### src/rtl/intdiv_sd2conv.sv
// Back end of the SD2 array divider: on-the-fly conversion of signed-digit quotient and
// remainder to two's complement, remainder sign correction, and a valid/ready output stage.
module intdiv_sd2conv #(
    parameter int unsigned N = 4
) (
    input  logic           clk,
    input  logic           rst_n,
    input  logic           in_valid,
    output logic           in_ready,
    input  logic [2*N-1:0] q_sd,
    input  logic [2*N-1:0] r_sd,
    input  logic           x_sign,
    input  logic [N-1:0]   y,
    output logic           out_valid,
    input  logic           out_ready,
    output logic [N-1:0]   q,
    output logic [N-1:0]   r,
    output logic           ovf
);

    localparam int unsigned W  = N + 2;
    localparam int unsigned CW = (N > 1) ? $clog2(N) : 1;

    typedef enum logic [1:0] {IDLE, CONV, CORR, DONE} state_t;

    state_t          state;
    logic [CW-1:0]   cnt;
    logic [2*N-1:0]  qsh;
    logic [2*N-1:0]  rsh;
    logic            xs;
    logic [N-1:0]    yv;
    logic [W-1:0]    qa;
    logic [W-1:0]    qm;
    logic [W-1:0]    ra;
    logic [W-1:0]    rm;

    logic [W-1:0]    qa_nx;
    logic [W-1:0]    qm_nx;
    logic [W-1:0]    ra_nx;
    logic [W-1:0]    rm_nx;
    logic [W-1:0]    yx;
    logic [W-1:0]    q_fix;
    logic [W-1:0]    r_fix;
    logic            ovf_c;

    // One on-the-fly step: digit 11 = -1, 00 = 0, 01/10 = +1. Returns {A', AM'}.
    function automatic logic [2*W-1:0] otf(input logic [W-1:0] a,
                                           input logic [W-1:0] am,
                                           input logic [1:0]   d);
        logic         pos;
        logic         neg;
        logic [W-1:0] na;
        logic [W-1:0] nam;
        pos = d[1] ^ d[0];
        neg = d[1] & d[0];
        na  = neg ? W'({am, 1'b1}) : W'({a, pos});
        nam = pos ? W'({a, 1'b0})  : W'({am, ~neg});
        return {na, nam};
    endfunction

    always_comb begin
        {qa_nx, qm_nx} = otf(qa, qm, qsh[2*N-1 -: 2]);
        {ra_nx, rm_nx} = otf(ra, rm, rsh[2*N-1 -: 2]);
        yx    = {{2{yv[N-1]}}, yv};
        q_fix = qa;
        r_fix = ra;
        // A nonzero remainder must carry the dividend's sign
        if ((ra != '0) && (ra[W-1] != xs)) begin
            if (ra[W-1] == yv[N-1]) begin
                r_fix = ra - yx;
                q_fix = qa + W'(1);
            end else begin
                r_fix = ra + yx;
                q_fix = qm;
            end
        end
        ovf_c = (|q_fix[W-1:N-1]) & ~(&q_fix[W-1:N-1]);
    end

    always_ff @(posedge clk or negedge rst_n) begin
        if (!rst_n) begin
            state     <= IDLE;
            cnt       <= '0;
            qsh       <= '0;
            rsh       <= '0;
            xs        <= 1'b0;
            yv        <= '0;
            qa        <= '0;
            qm        <= '0;
            ra        <= '0;
            rm        <= '0;
            in_ready  <= 1'b1;
            out_valid <= 1'b0;
            q         <= '0;
            r         <= '0;
            ovf       <= 1'b0;
        end else begin
            case (state)
                IDLE: begin
                    if (in_valid) begin
                        qsh      <= q_sd;
                        rsh      <= r_sd;
                        xs       <= x_sign;
                        yv       <= y;
                        cnt      <= CW'(N - 1);
                        // Minus forms start at -1 so AM = A - 1 holds from the first digit
                        qa       <= '0;
                        qm       <= '1;
                        ra       <= '0;
                        rm       <= '1;
                        in_ready <= 1'b0;
                        state    <= CONV;
                    end
                end
                CONV: begin
                    qa  <= qa_nx;
                    qm  <= qm_nx;
                    ra  <= ra_nx;
                    rm  <= rm_nx;
                    qsh <= qsh << 2;
                    rsh <= rsh << 2;
                    if (cnt == '0) begin
                        state <= CORR;
                    end else begin
                        cnt <= cnt - CW'(1);
                    end
                end
                CORR: begin
                    qa        <= q_fix;
                    ra        <= r_fix;
                    q         <= q_fix[N-1:0];
                    r         <= r_fix[N-1:0];
                    ovf       <= ovf_c;
                    out_valid <= 1'b1;
                    state     <= DONE;
                end
                DONE: begin
                    if (out_ready) begin
                        out_valid <= 1'b0;
                        in_ready  <= 1'b1;
                        state     <= IDLE;
                    end
                end
                default: state <= IDLE;
            endcase
        end
    end

endmodule

### config.mk
export PLATFORM = asap7
export DESIGN_NAME = intdiv_sd2conv
export DESIGN_NICKNAME = d
export VERILOG_FILES = /design/src/rtl/intdiv_sd2conv.sv
export SDC_FILE = /design/constraint.sdc
export NUM_CORES = 1
export LEC_CHECK = 0
export BUFFER_PORTS_ARGS = -buffer_cell BUFx2_ASAP7_75t_R
export CAP_MARGIN = 20
export CORE_AREA = 1 1 10.9 11.1
export CORNER = BC
export DETAILED_ROUTE_END_ITERATION = 10
export DIE_AREA = 0 0 11.9 12.1
export PLACE_DENSITY = 0.82
export SYNTH_ARGS = -nofsm -noshare
export SYNTH_HDL_FRONTEND = slang
export SYNTH_SLANG_ARGS = --single-unit
### constraint.sdc
# times in ps, capacitances in fF
create_clock -name clk -period 310 [get_ports clk]
set_clock_uncertainty 15 [all_clocks]
set_input_delay 46.5 -clock clk [delete_from_list [all_inputs] [get_ports clk]]
set_output_delay 46.5 -clock clk [all_outputs]
set_load 5 [all_outputs]
==> run_results.csv, run 1 <==
group,metric,value,unit
yosys,synth_cell_types,40,
sta,max_freq,3820,MHz
power_and_ir_drop,leakage,31.4,nW
cts,cts_sinks,59,
sta,setup_viol,0,
power_and_ir_drop,cellPowerDensity,37200,mW/mm^2
min_path,hold_class,"in2reg",
floorplanning,die-width,11.9,um
yosys,ys_ff_latch,59,
worst_setup_path,r2r-start,"yv[0]$_DFFE_PN0P_",
worst_setup_path,start_kind,"flip-flop",
power_and_ir_drop,ir_drop,0.0113,V
cts,cts_htree_levels,3,
worst_setup_path,crit_fanout,6,
worst_setup_path,rr_endpoint,"ra[2]$_DFFE_PN0P_",
cts,root_buffer,"BUFx2",
floorplanning,fp.dieH,12.1,um
detailed_routing,drc_errors,0,
placement,port-buffer-count,35,
floorplanning,initial_core_util,57.6,%
worst_setup_path,crit_family,"flip-flops",
final_layout,drive_above_1_share,34.4,%
final_layout,syn_to_final_growth,15.2,%
worst_setup_path,endpoint,"ra[2]$_DFFE_PN0P_",
placement,place.gp.congestion,0.637,
worst_setup_path,ff2ff_path_depth,7,
sta,hold_viol,0,
floorplanning,die_area,144,sq um
floorplanning,core,98.2,sq um
yosys,yosysWarnings,1,
sta,setup-tns-final,0,ps
grt,grt_first_pass_wirelength,1.80,mm
detailed_routing,drt-initial-drc-count,112,
sta,rsz0062_at_grt,"no",
worst_setup_path,worstPathCellList,"INVx1 -> AND2x2 -> XNOR2x2 -> FAx1 -> XNOR2x2 -> OA211x2 -> OA31x2",
detailed_routing,wirelength,1.11,mm
sta,min_period,262,ps
worst_setup_path,worstSetupPathType,"reg2reg",
final_layout,final.fill_count,520,
worst_setup_path,cpMostUsedCell,"XNOR2x2",
final_layout,num-nets-final,527,
floorplanning,io_pins,36,
sta,timing.hold.ws,5.60,ps
floorplanning,rows,37,
final_layout,multi_input_area,30.4,sq um
cts,cts_setup_buffers,0,
run,maxCapViolCount,0,
min_path,min_path_cells,3,
grt,grt_pass1_vias,3806,
placement,hpwl,828,um
worst_setup_path,setup.worst_path.start,"yv[0]$_DFFE_PN0P_",
worst_setup_path,arrival,281,ps
grt,grt_remaining_overflow,0,
worst_setup_path,cp.buffers_inverters,1,
detailed_routing,dr.pass1.iters,4,
power_and_ir_drop,power,2.42,mW
yosys,mappedNetlistArea,56.5,sq um
detailed_routing,drt-vias-per-instance,7.26,
final_layout,ff_latch_area,22.4,sq um
yosys,synthesis.instances,404,
grt,grt_max_degree,31,
detailed_routing,vias,4212,
cts,cts_buffers,9,
grt,grt_use_total,9.74,%
final_layout,antenna_cells,0,
sta,min_period_over_period,84.4,%
yosys,synth_area_per_cell,0.140,sq um
cts,max-clock-path-buffers,2,
worst_setup_path,worst_ep_required_time,329,ps
detailed_routing,antenna_left,0,
sta,slew_headroom,62.0,%
sta,worst_pin_slew,122,ps
placement,place_ws,55.3,ps
sta,maxSlewViolCount,0,
yosys,yosysSeqAreaShare,39.6,%
outcome,status,"completed",
final_layout,final_cell_mix,"DFFASRHQNx1, TIEHIx1, BUFx2",
worst_setup_path,cp-end-kind,"flip-flop",
yosys,synth-main-ff-cell,"DFFASRHQNx1",
worst_setup_path,r2r_slack,48,ps
cts,clkTransAtPathRegs,26,ps
sta,fin_ws,48.3,ps
cts,cts_tree,"built",
worst_setup_path,worst-path-stages,7,
cts,clock_latency,47,ps
worst_setup_path,crit_slowest_cell,"DFFASRHQNx1",
yosys,async_flop_share,100,%
worst_setup_path,slowest_delay,60,ps
detailed_routing,detail_route.wl_per_cell,1.91,um
## sequential cells by signal, summed over array words and instances, names as in the netlist
name / count
state: 2
qsh: 8
q: 4
r: 4
ovf: 1
in_ready: 1
qm: 6
out_valid: 1
ra: 6
rm: 5
rsh: 8
xs: 1
cnt: 2
yv: 4
qa: 6
## through the flow
step	area (sq um)	utilization (%)	instances
floorplan	59.1	-	462
global placement	62.8	64.0	555
detailed placement	62.8	64.0	555
CTS	65.1	66.3	580
global route	65.1	66.3	580
finish	65.1	66.3	580
## worst register-to-register path, stage delays in order (launching register included)
cell         delay (ps)
DFFASRHQNx1          60
INVx1                27
AND2x2               19
XNOR2x2              27
FAx1                 29
XNOR2x2              29
OA211x2              21
OA31x2               21
## where the power goes
| group | switching [mW] | internal, mW |
|---|---|---|
| logic | 0.795 | 0.746 |
| registers | 0.183 | 0.499 |
| clock network | 0.126 | 0.0751 |
| total | 1.10 | 1.32 |
## repair_timing
| action | in CTS | in global routing |
|---|---|---|
| hold buffers | 9 | 0 |
| resized for setup | 0 | 0 |
| endpoints found under the hold margin | 17 | 0 |
## area by class of cell
cell class | instances | share of cell area, %
clock buffer | 10 | 1.37
tie | 59 | 3.96
inverter | 39 | 2.62
multi-input combinational | 278 | 46.7
tap | 74 | 3.31
sequential | 59 | 34.3
clock inverter | 6 | 1.19
timing repair buffer | 55 | 6.49
## worst min path at each step
stage / startpoint / endpoint / slack (ps)
floorplan: rst_n / in_ready$_DFFE_PN1P_ / 6
global placement: q[0]$_DFFE_PN0P_ / q[0]$_DFFE_PN0P_ / 23
detailed placement: q[0]$_DFFE_PN0P_ / q[0]$_DFFE_PN0P_ / 24
CTS: y[1] / yv[1]$_DFFE_PN0P_ / 4
global route: x_sign / xs$_DFFE_PN0P_ / 2
finish: x_sign / xs$_DFFE_PN0P_ / 6
## logic make-up after synthesis
logic type | share of synthesized area (%)
flops | 39.6
compound gates | 30.6
simple gates | 19.4
fa+ha+maj | 0.361
buf+inv | 6.55
xor+xnor | 3.43
other cells | 0.0774
## metal layers
layer | wire length (um) | up-vias | track usage (%)
M2 | 388 | 2332 | 22.1
M3 | 563 | 282 | 19.3
M7 | 0 | - | 0
M1 | - | 1566 | -
M5 | 32 | 0 | 3.30
M4 | 121 | 32 | 3.22
M6 | 0 | 0 | 0
## synth_stat cells (2+ instances only)
cell          n  area (sq um)
NOR3x1        6         0.962
BUFx3         2         0.175
OR4x1         6         0.612
AND4x1        3         0.306
OA211x2      25          2.92
AND3x1        8         0.700
INVx1        39          1.71
XNOR2x2       8          1.28
OR2x2         5         0.437
AOI22x1      12          1.75
OR3x1        20          1.75
AO221x1       2         0.292
OA31x2        3         0.656
AO21x1       34          2.97
OAI21x1       9          1.05
BUFx2        25          1.82
NOR2x1       14          1.22
OA22x2        4         0.583
DFFASRHQNx1  59          22.4
XOR2x2        3         0.481
AOI21x1      23          2.68
AO22x1        4         0.525
AND2x2       27          2.36
NAND2x1      23          2.01
OA222x2       2         0.350
OA21x2       21          2.14
AO32x1        4         0.467
Note: power is estimated with default switching activity, not from simulation.
==> run 2, diff against run 1 <==
--- a/config.mk
+++ b/config.mk
@@ -5,12 +5,13 @@
 export SDC_FILE = /design/constraint.sdc
 export NUM_CORES = 1
 export LEC_CHECK = 0
+export ABC_AREA = 1
 export BUFFER_PORTS_ARGS = -buffer_cell BUFx2_ASAP7_75t_R
 export CAP_MARGIN = 20
-export CORE_AREA = 1 1 10.9 11.1
+export CORE_AREA = 1 1 10.7 10.9
 export CORNER = BC
 export DETAILED_ROUTE_END_ITERATION = 10
-export DIE_AREA = 0 0 11.9 12.1
+export DIE_AREA = 0 0 11.7 11.9
 export PLACE_DENSITY = 0.82
 export SYNTH_ARGS = -nofsm -noshare
 export SYNTH_HDL_FRONTEND = slang
==> constraint.sdc (replaced) <==
# times in ps, capacitances in fF
create_clock -name clk -period 270 [get_ports clk]
set_clock_uncertainty 15 [all_clocks]
set_input_delay 40.5 -clock clk [delete_from_list [all_inputs] [get_ports clk]]
set_output_delay 40.5 -clock clk [all_outputs]
set_load 5 [all_outputs]
==> run 2 against run 1 <==
Non-clock buffer count grew 5. Worst hold slack got worse by 4.4 ps. Cell count is 1.9% higher. Final area decreased by 2.0%. Synthesized area is 3.9% lower. Register-to-register slack worse by 29 ps. Via count fell by 9.4%. Die area decreased by 3.3%. Count of clock-buffer cells in the layout grew 3. Synthesized cell count fell by 0.99%. Critical path type unchanged. Highest routed layer unchanged.
==> run_results.csv, run 2 <==
group,metric,value,unit
sta,rsz0062_at_grt,"no",
run,maxCapViolCount,0,
placement,dp.cells,560,
detailed_routing,drt-initial-drc-count,116,
detailed_routing,detail_route.wl_per_cell,1.64,um
yosys,yosys-top-cells-count,"DFFASRHQNx1, AO21x1, INVx1",
detailed_routing,drt-vias-per-instance,6.46,
floorplanning,fp.dieH,11.9,um
floorplanning,core,94.0,sq um
sta,min_period_over_period,92.8,%
yosys,synth_compound_area_share,28.5,%
yosys,synth_comb_area_leader,"compound AO/OA/AOI/OAI gates",
detailed_routing,dr.pass1.iters,4,
final_layout,antenna_cells,0,
min_path,hold_class,"in2async",
final_layout,num-nets-final,540,
yosys,async_flop_share,100,%
yosys,synth_cell_types,33,
yosys,synth.most_common_cell,"DFFASRHQNx1",
yosys,synthesis.instances,400,
outcome,status,"completed",
worst_setup_path,worstPathCellList,"XOR2x2 -> BUFx3 -> AOI21x1 -> NOR2x2 -> NAND2x2 -> NAND2x1 -> OAI21x1 -> INVx2 -> NAND2x1 -> AOI21x1 -> NAND2x2",
yosys,ys_ff_latch,59,
placement,place.gp.congestion,0.600,
worst_setup_path,crit_family,"flip-flops",
yosys,synth_top_area_share,41.2,%
detailed_routing,wirelength,972,um
cts,cts_htree_levels,3,
yosys,yosysWarnings,1,
grt,grt_first_pass_wirelength,1.64,mm
power_and_ir_drop,leakage,30.4,nW
cts,clock_latency,47,ps
grt,grt_use_total,9.11,%
cts,cts_sinks,59,
grt,grt_remaining_overflow,0,
floorplanning,rows,36,
placement,hpwl,745,um
detailed_routing,vias,3817,
sta,max_freq,3990,MHz
final_layout,drive_above_1_share,28.5,%
detailed_routing,drc_errors,0,
floorplanning,die_area,139,sq um
floorplanning,die-width,11.7,um
worst_setup_path,crit_slowest_cell,"DFFASRHQNx1",
yosys,synth.area.top_cells,"DFFASRHQNx1, AO21x1, NOR2x1",
final_layout,final_common_cell,"BUFx2",
worst_setup_path,start_kind,"flip-flop",
final_layout,final.fill_count,495,
yosys,synth-main-ff-cell,"DFFASRHQNx1",
yosys,synthAdderAreaFrac,0.376,%
worst_setup_path,cp.buffers_inverters,2,
final_layout,final_cell_mix,"BUFx2, DFFASRHQNx1, TIEHIx1",
yosys,mappedNetlistArea,54.3,sq um
final_layout,fin_cells,591,
sta,setup_viol,0,
cts,cts_setup_buffers,0,
cts,max-clock-path-buffers,2,
detailed_routing,antenna_left,0,
power_and_ir_drop,ir_drop,0.0116,V
placement,port-buffer-count,35,
grt,grt_max_degree,33,
yosys,yosysSeqAreaShare,41.2,%
yosys,synth_area_per_cell,0.136,sq um
power_and_ir_drop,cellPowerDensity,42100,mW/mm^2
worst_setup_path,arrival,271,ps
cts,root_buffer,"BUFx2",
cts,cts_buffers,9,
yosys,synthSimpleGateAreaFrac,20.8,%
sta,worst_pin_slew,96.3,ps
cts,cts_tree,"built",
floorplanning,io_pins,36,
final_layout,reg_top3,"qsh x8, rsh x8",
power_and_ir_drop,power,2.68,mW
worst_setup_path,slowest_delay,61,ps
worst_setup_path,worst_ep_required_time,290,ps
sta,min_period,251,ps
yosys,synth_xor_area_share,1.77,%
floorplanning,initial_core_util,57.8,%
sta,setup-tns-final,0,ps
worst_setup_path,cp-end-kind,"flip-flop",
worst_setup_path,crit_fanout,12,
sta,slew_headroom,69.9,%
grt,grt_pass1_vias,3569,
yosys,yosysTopAreaCell,"DFFASRHQNx1",
sta,hold_viol,0,
sta,maxSlewViolCount,0,
worst_setup_path,worstSetupPathType,"reg2reg",
cts,clkTransAtPathRegs,25,ps
final_layout,syn_to_final_growth,17.4,%
sta,timing.hold.ws,1.17,ps
## run 2: changes by cell type after synthesis, moves of 10 or more
| cell | before | now |
|---|---|---|
| NOR2x1 | 14 | 40 |
| AO21x1 | 34 | 54 |
| OR3x1 | 20 | 0 |
| BUFx2 | 25 | 9 |
| AND2x2 | 27 | 13 |
| OA211x2 | 25 | 13 |
| NAND2x1 | 23 | 33 |
| OA21x2 | 21 | 11 |
| OAI21x1 | 9 | 19 |
## run 2: cell families after synthesis
kind of cell	after synthesis
AO/OA/AOI/OAI	144
AND/OR/NAND/NOR	116
buffers and inverters	73
flip-flops	59
XOR/XNOR	6
adder cells (fa/ha/maj)	1
other	1
## run 2: worst paths after layout
path	start	end	slack (ps)	cells after the start
worst max-delay path	ra[5]$_DFFE_PN0P_	ra[4]$_DFFE_PN0P_	19	11
worst min-delay path	rst_n	qsh[3]$_DFFE_PN0P_	1	2
worst max register to register	ra[5]$_DFFE_PN0P_	ra[4]$_DFFE_PN0P_	19	11
worst min register to register	q[2]$_DFFE_PN0P_	q[2]$_DFFE_PN0P_	23	1
max in group asynchronous	rst_n	r[1]$_DFFE_PN0P_	173	3
min in group clk	r_sd[0]	rsh[0]$_DFFE_PN0P_	3	3
## run 2: per-stage QoR
| step | setup slack, ps | utilization [%] | area, sq um |
|---|---|---|---|
| after floorplan | 25.8 | - | 56.9 |
| after global placement | 26.0 | 65.1 | 61.2 |
| after detailed placement | 20.9 | 65.1 | 61.2 |
| after CTS | 20.0 | 67.6 | 63.5 |
| after global routing | 9.99 | 67.9 | 63.8 |
| final | 19.5 | 67.9 | 63.8 |
## run 2: timing repair
action                                 4_1_cts  5_1_grt
resized for setup                            0        0
endpoints found under the hold margin       37        4
hold buffers                                11        4
## run 2: layer usage
metal | part of all wire, % | wire [um] | vias up | GRT usage [%]
M7 | 0 | 0 | - | 0
M4 | 11 | 105 | 32 | 2.54
M3 | 51 | 500 | 222 | 18.9
M5 | 2.5 | 24 | 0 | 2.65
M2 | 35 | 342 | 2076 | 20.4
M6 | 0 | 0 | 0 | 0
M1 | - | - | 1487 | -
## run 2: where the power goes
part | internal, mW | switching, mW | leakage (nW)
Combinational | 0.696 | 0.992 | 22.5
Clock | 0.105 | 0.129 | 1.07
Sequential | 0.572 | 0.191 | 6.89
Total | 1.37 | 1.31 | 30.4
## run 2: area by class of cell
type	count	area [sq um]	area share [%]
sequential	59	22.4	35.1
timing repair buffer	60	4.58	7.18
clock buffer	13	1.25	1.97
multi-input combinational	267	27.9	43.8
inverter	58	2.73	4.27
tie	59	2.58	4.05
clock inverter	3	0.248	0.389
tap	72	2.10	3.29
## run 2: worst reg2reg max path: stages, from the launching register on
cell and delay [ps]:
DFFASRHQNx1 61, XOR2x2 31, BUFx3 23, AOI21x1 19, NOR2x2 17, NAND2x2 13, NAND2x1 10, OAI21x1 15
INVx2 7, NAND2x1 9, AOI21x1 12, NAND2x2 8
==> run 3, diff against run 2 <==
--- a/config.mk
+++ b/config.mk
@@ -12,6 +12,7 @@
 export CORNER = BC
 export DETAILED_ROUTE_END_ITERATION = 10
 export DIE_AREA = 0 0 11.7 11.9
+export HOLD_SLACK_MARGIN = 2.0
 export PLACE_DENSITY = 0.82
 export SYNTH_ARGS = -nofsm -noshare
 export SYNTH_HDL_FRONTEND = slang
==> run 3 against run 2 <==
Utilization increased by 0.47 points. Via count grew 0.71%. Clock power is essentially flat. Worst hold slack improved by 2.2 ps. Sequential power hardly changed. Total power rose by 0.11%. Non-clock buffer count up 6. Global-route usage increased by 0.057 points.
==> run_results.csv, run 3 (synthesis results as in run 2) <==
group,metric,value,unit
power_and_ir_drop,ir_drop,0.0114,V
cts,cts_setup_buffers,0,
worst_setup_path,start_kind,"flip-flop",
detailed_routing,vias,3844,
grt,grt_pass1_vias,3590,
worst_setup_path,cp-end-kind,"flip-flop",
detailed_routing,detail_route.wl_per_cell,1.63,um
worst_setup_path,crit_fanout,12,
floorplanning,initial_core_util,57.8,%
detailed_routing,dr_wl_m4,100,um
detailed_routing,drc_errors,0,
final_layout,num-nets-final,546,
grt,grt_first_pass_wirelength,1.65,mm
cts,root_buffer,"BUFx2",
final_layout,stdcell_area,64.2,sq um
sta,setup_viol,0,
cts,clkTransAtPathRegs,25,ps
cts,clock_latency,46,ps
placement,place.gp.congestion,0.600,
grt,grt_max_degree,33,
final_layout,reg_top3,"qsh x8, rsh x8",
sta,hold_viol,0,
min_path,min_path_cells,3,
final_layout,syn_to_final_growth,18.2,%
worst_setup_path,worstSetupPathType,"reg2reg",
detailed_routing,top_layer,"M5",
sta,maxSlewViolCount,0,
detailed_routing,antenna_left,0,
worst_setup_path,ff2ff_path_depth,11,
cts,cts_buffers,9,
worst_setup_path,r2r_slack,20,ps
detailed_routing,dr.pass1.iters,4,
floorplanning,die-width,11.7,um
floorplanning,fp.dieH,11.9,um
sta,min_period,250,ps
floorplanning,io_pins,36,
power_and_ir_drop,leakage,30.7,nW
detailed_routing,wirelength,972,um
worst_setup_path,arrival,271,ps
floorplanning,rows,36,
cts,cts_tree,"built",
final_layout,final_cell_mix,"BUFx2, DFFASRHQNx1, TIEHIx1",
final_layout,final_common_cell,"BUFx2",
detailed_routing,drt-initial-drc-count,123,
sta,min_period_over_period,92.8,%
grt,grt_remaining_overflow,0,
sta,timing.hold.ws,3.32,ps
min_path,hold_class,"in2reg",
sta,rsz0062_at_grt,"no",
placement,dpl_cell_area,61.2,sq um
run,maxCapViolCount,0,
cts,cts_sinks,59,
final_layout,antenna_cells,0,
cts,max-clock-path-buffers,2,
outcome,status,"completed",
floorplanning,core,94.0,sq um
placement,hpwl,745,um
final_layout,drive_above_1_share,29.3,%
worst_setup_path,worst_ep_required_time,290,ps
detailed_routing,wl_m3,500,um
sta,max_freq,3990,MHz
sta,setup-tns-final,0,ps
sta,slew_headroom,70.2,%
floorplanning,die_area,139,sq um
detailed_routing,wl_m2,348,um
cts,cts_htree_levels,3,
placement,port-buffer-count,35,
grt,grt_use_total,9.17,%
power_and_ir_drop,cellPowerDensity,41800,mW/mm^2
final_layout,final.fill_count,483,
detailed_routing,drt-vias-per-instance,6.44,
sta,worst_pin_slew,95.5,ps
run 3: cell count changes in the layout (fill, tap and decap cells not counted), sizes merged:
cell	before	now
BUF	73	79
run 3: path summary, 6_finish.rpt:
check,to,start
max,ra[4]$_DFFE_PN0P_,ra[5]$_DFFE_PN0P_
min,qsh[3]$_DFFE_PN0P_,q_sd[3]
max reg2reg,ra[4]$_DFFE_PN0P_,ra[5]$_DFFE_PN0P_
min reg2reg,q[2]$_DFFE_PN0P_,q[2]$_DFFE_PN0P_
max in group asynchronous,r[1]$_DFFE_PN0P_,rst_n
min in group asynchronous,qsh[3]$_DFFE_PN0P_,rst_n
run 3: final cells by class:
type	count	area, sq um	share of cell area, %
inverter	58	2.73	4.25
sequential	59	22.4	34.8
tie	59	2.58	4.02
tap	72	2.10	3.27
timing repair buffer	66	5.02	7.81
multi-input combinational	267	27.9	43.5
clock inverter	3	0.248	0.386
clock buffer	13	1.25	1.95
run 3: metrics by stage:
stage	cells	total power [mW]	util, %	worst slack [ps]
floorplan	458	2.26	-	25.8
global placement	560	2.43	65.1	26.0
detailed placement	560	2.45	65.1	20.9
CTS	592	2.68	68.0	20.0
global route	597	2.79	68.4	9.94
finish	597	2.69	68.4	19.5
run 3: repair_timing:
action,in CTS,in global routing
hold buffers,16,5
endpoints found under the hold margin,37,5
gates resized for setup,0,0
run 3: routing by layer:
metal / track usage, % / vias to the layer above
M4: 2.60 / 24
M2: 20.6 / 2094
M7: 0 / -
M1: - / 1499
M6: 0 / 0
M5: 2.65 / 0
M3: 19.0 / 227
run 3: power by group:
group          internal [mW]  switching (mW)  total [mW]
logic                  0.697           0.993        1.69
registers              0.572           0.191       0.762
clock network          0.105           0.129       0.234
total                   1.37            1.31        2.69
run 3: critical path: stages (launching register included):
cell	delay, ps
DFFASRHQNx1	61
XOR2x2	31
BUFx3	22
AOI21x1	19
NOR2x2	16
NAND2x2	13
NAND2x1	10
OAI21x1	15
INVx2	7
NAND2x1	9
AOI21x1	12
NAND2x2	8
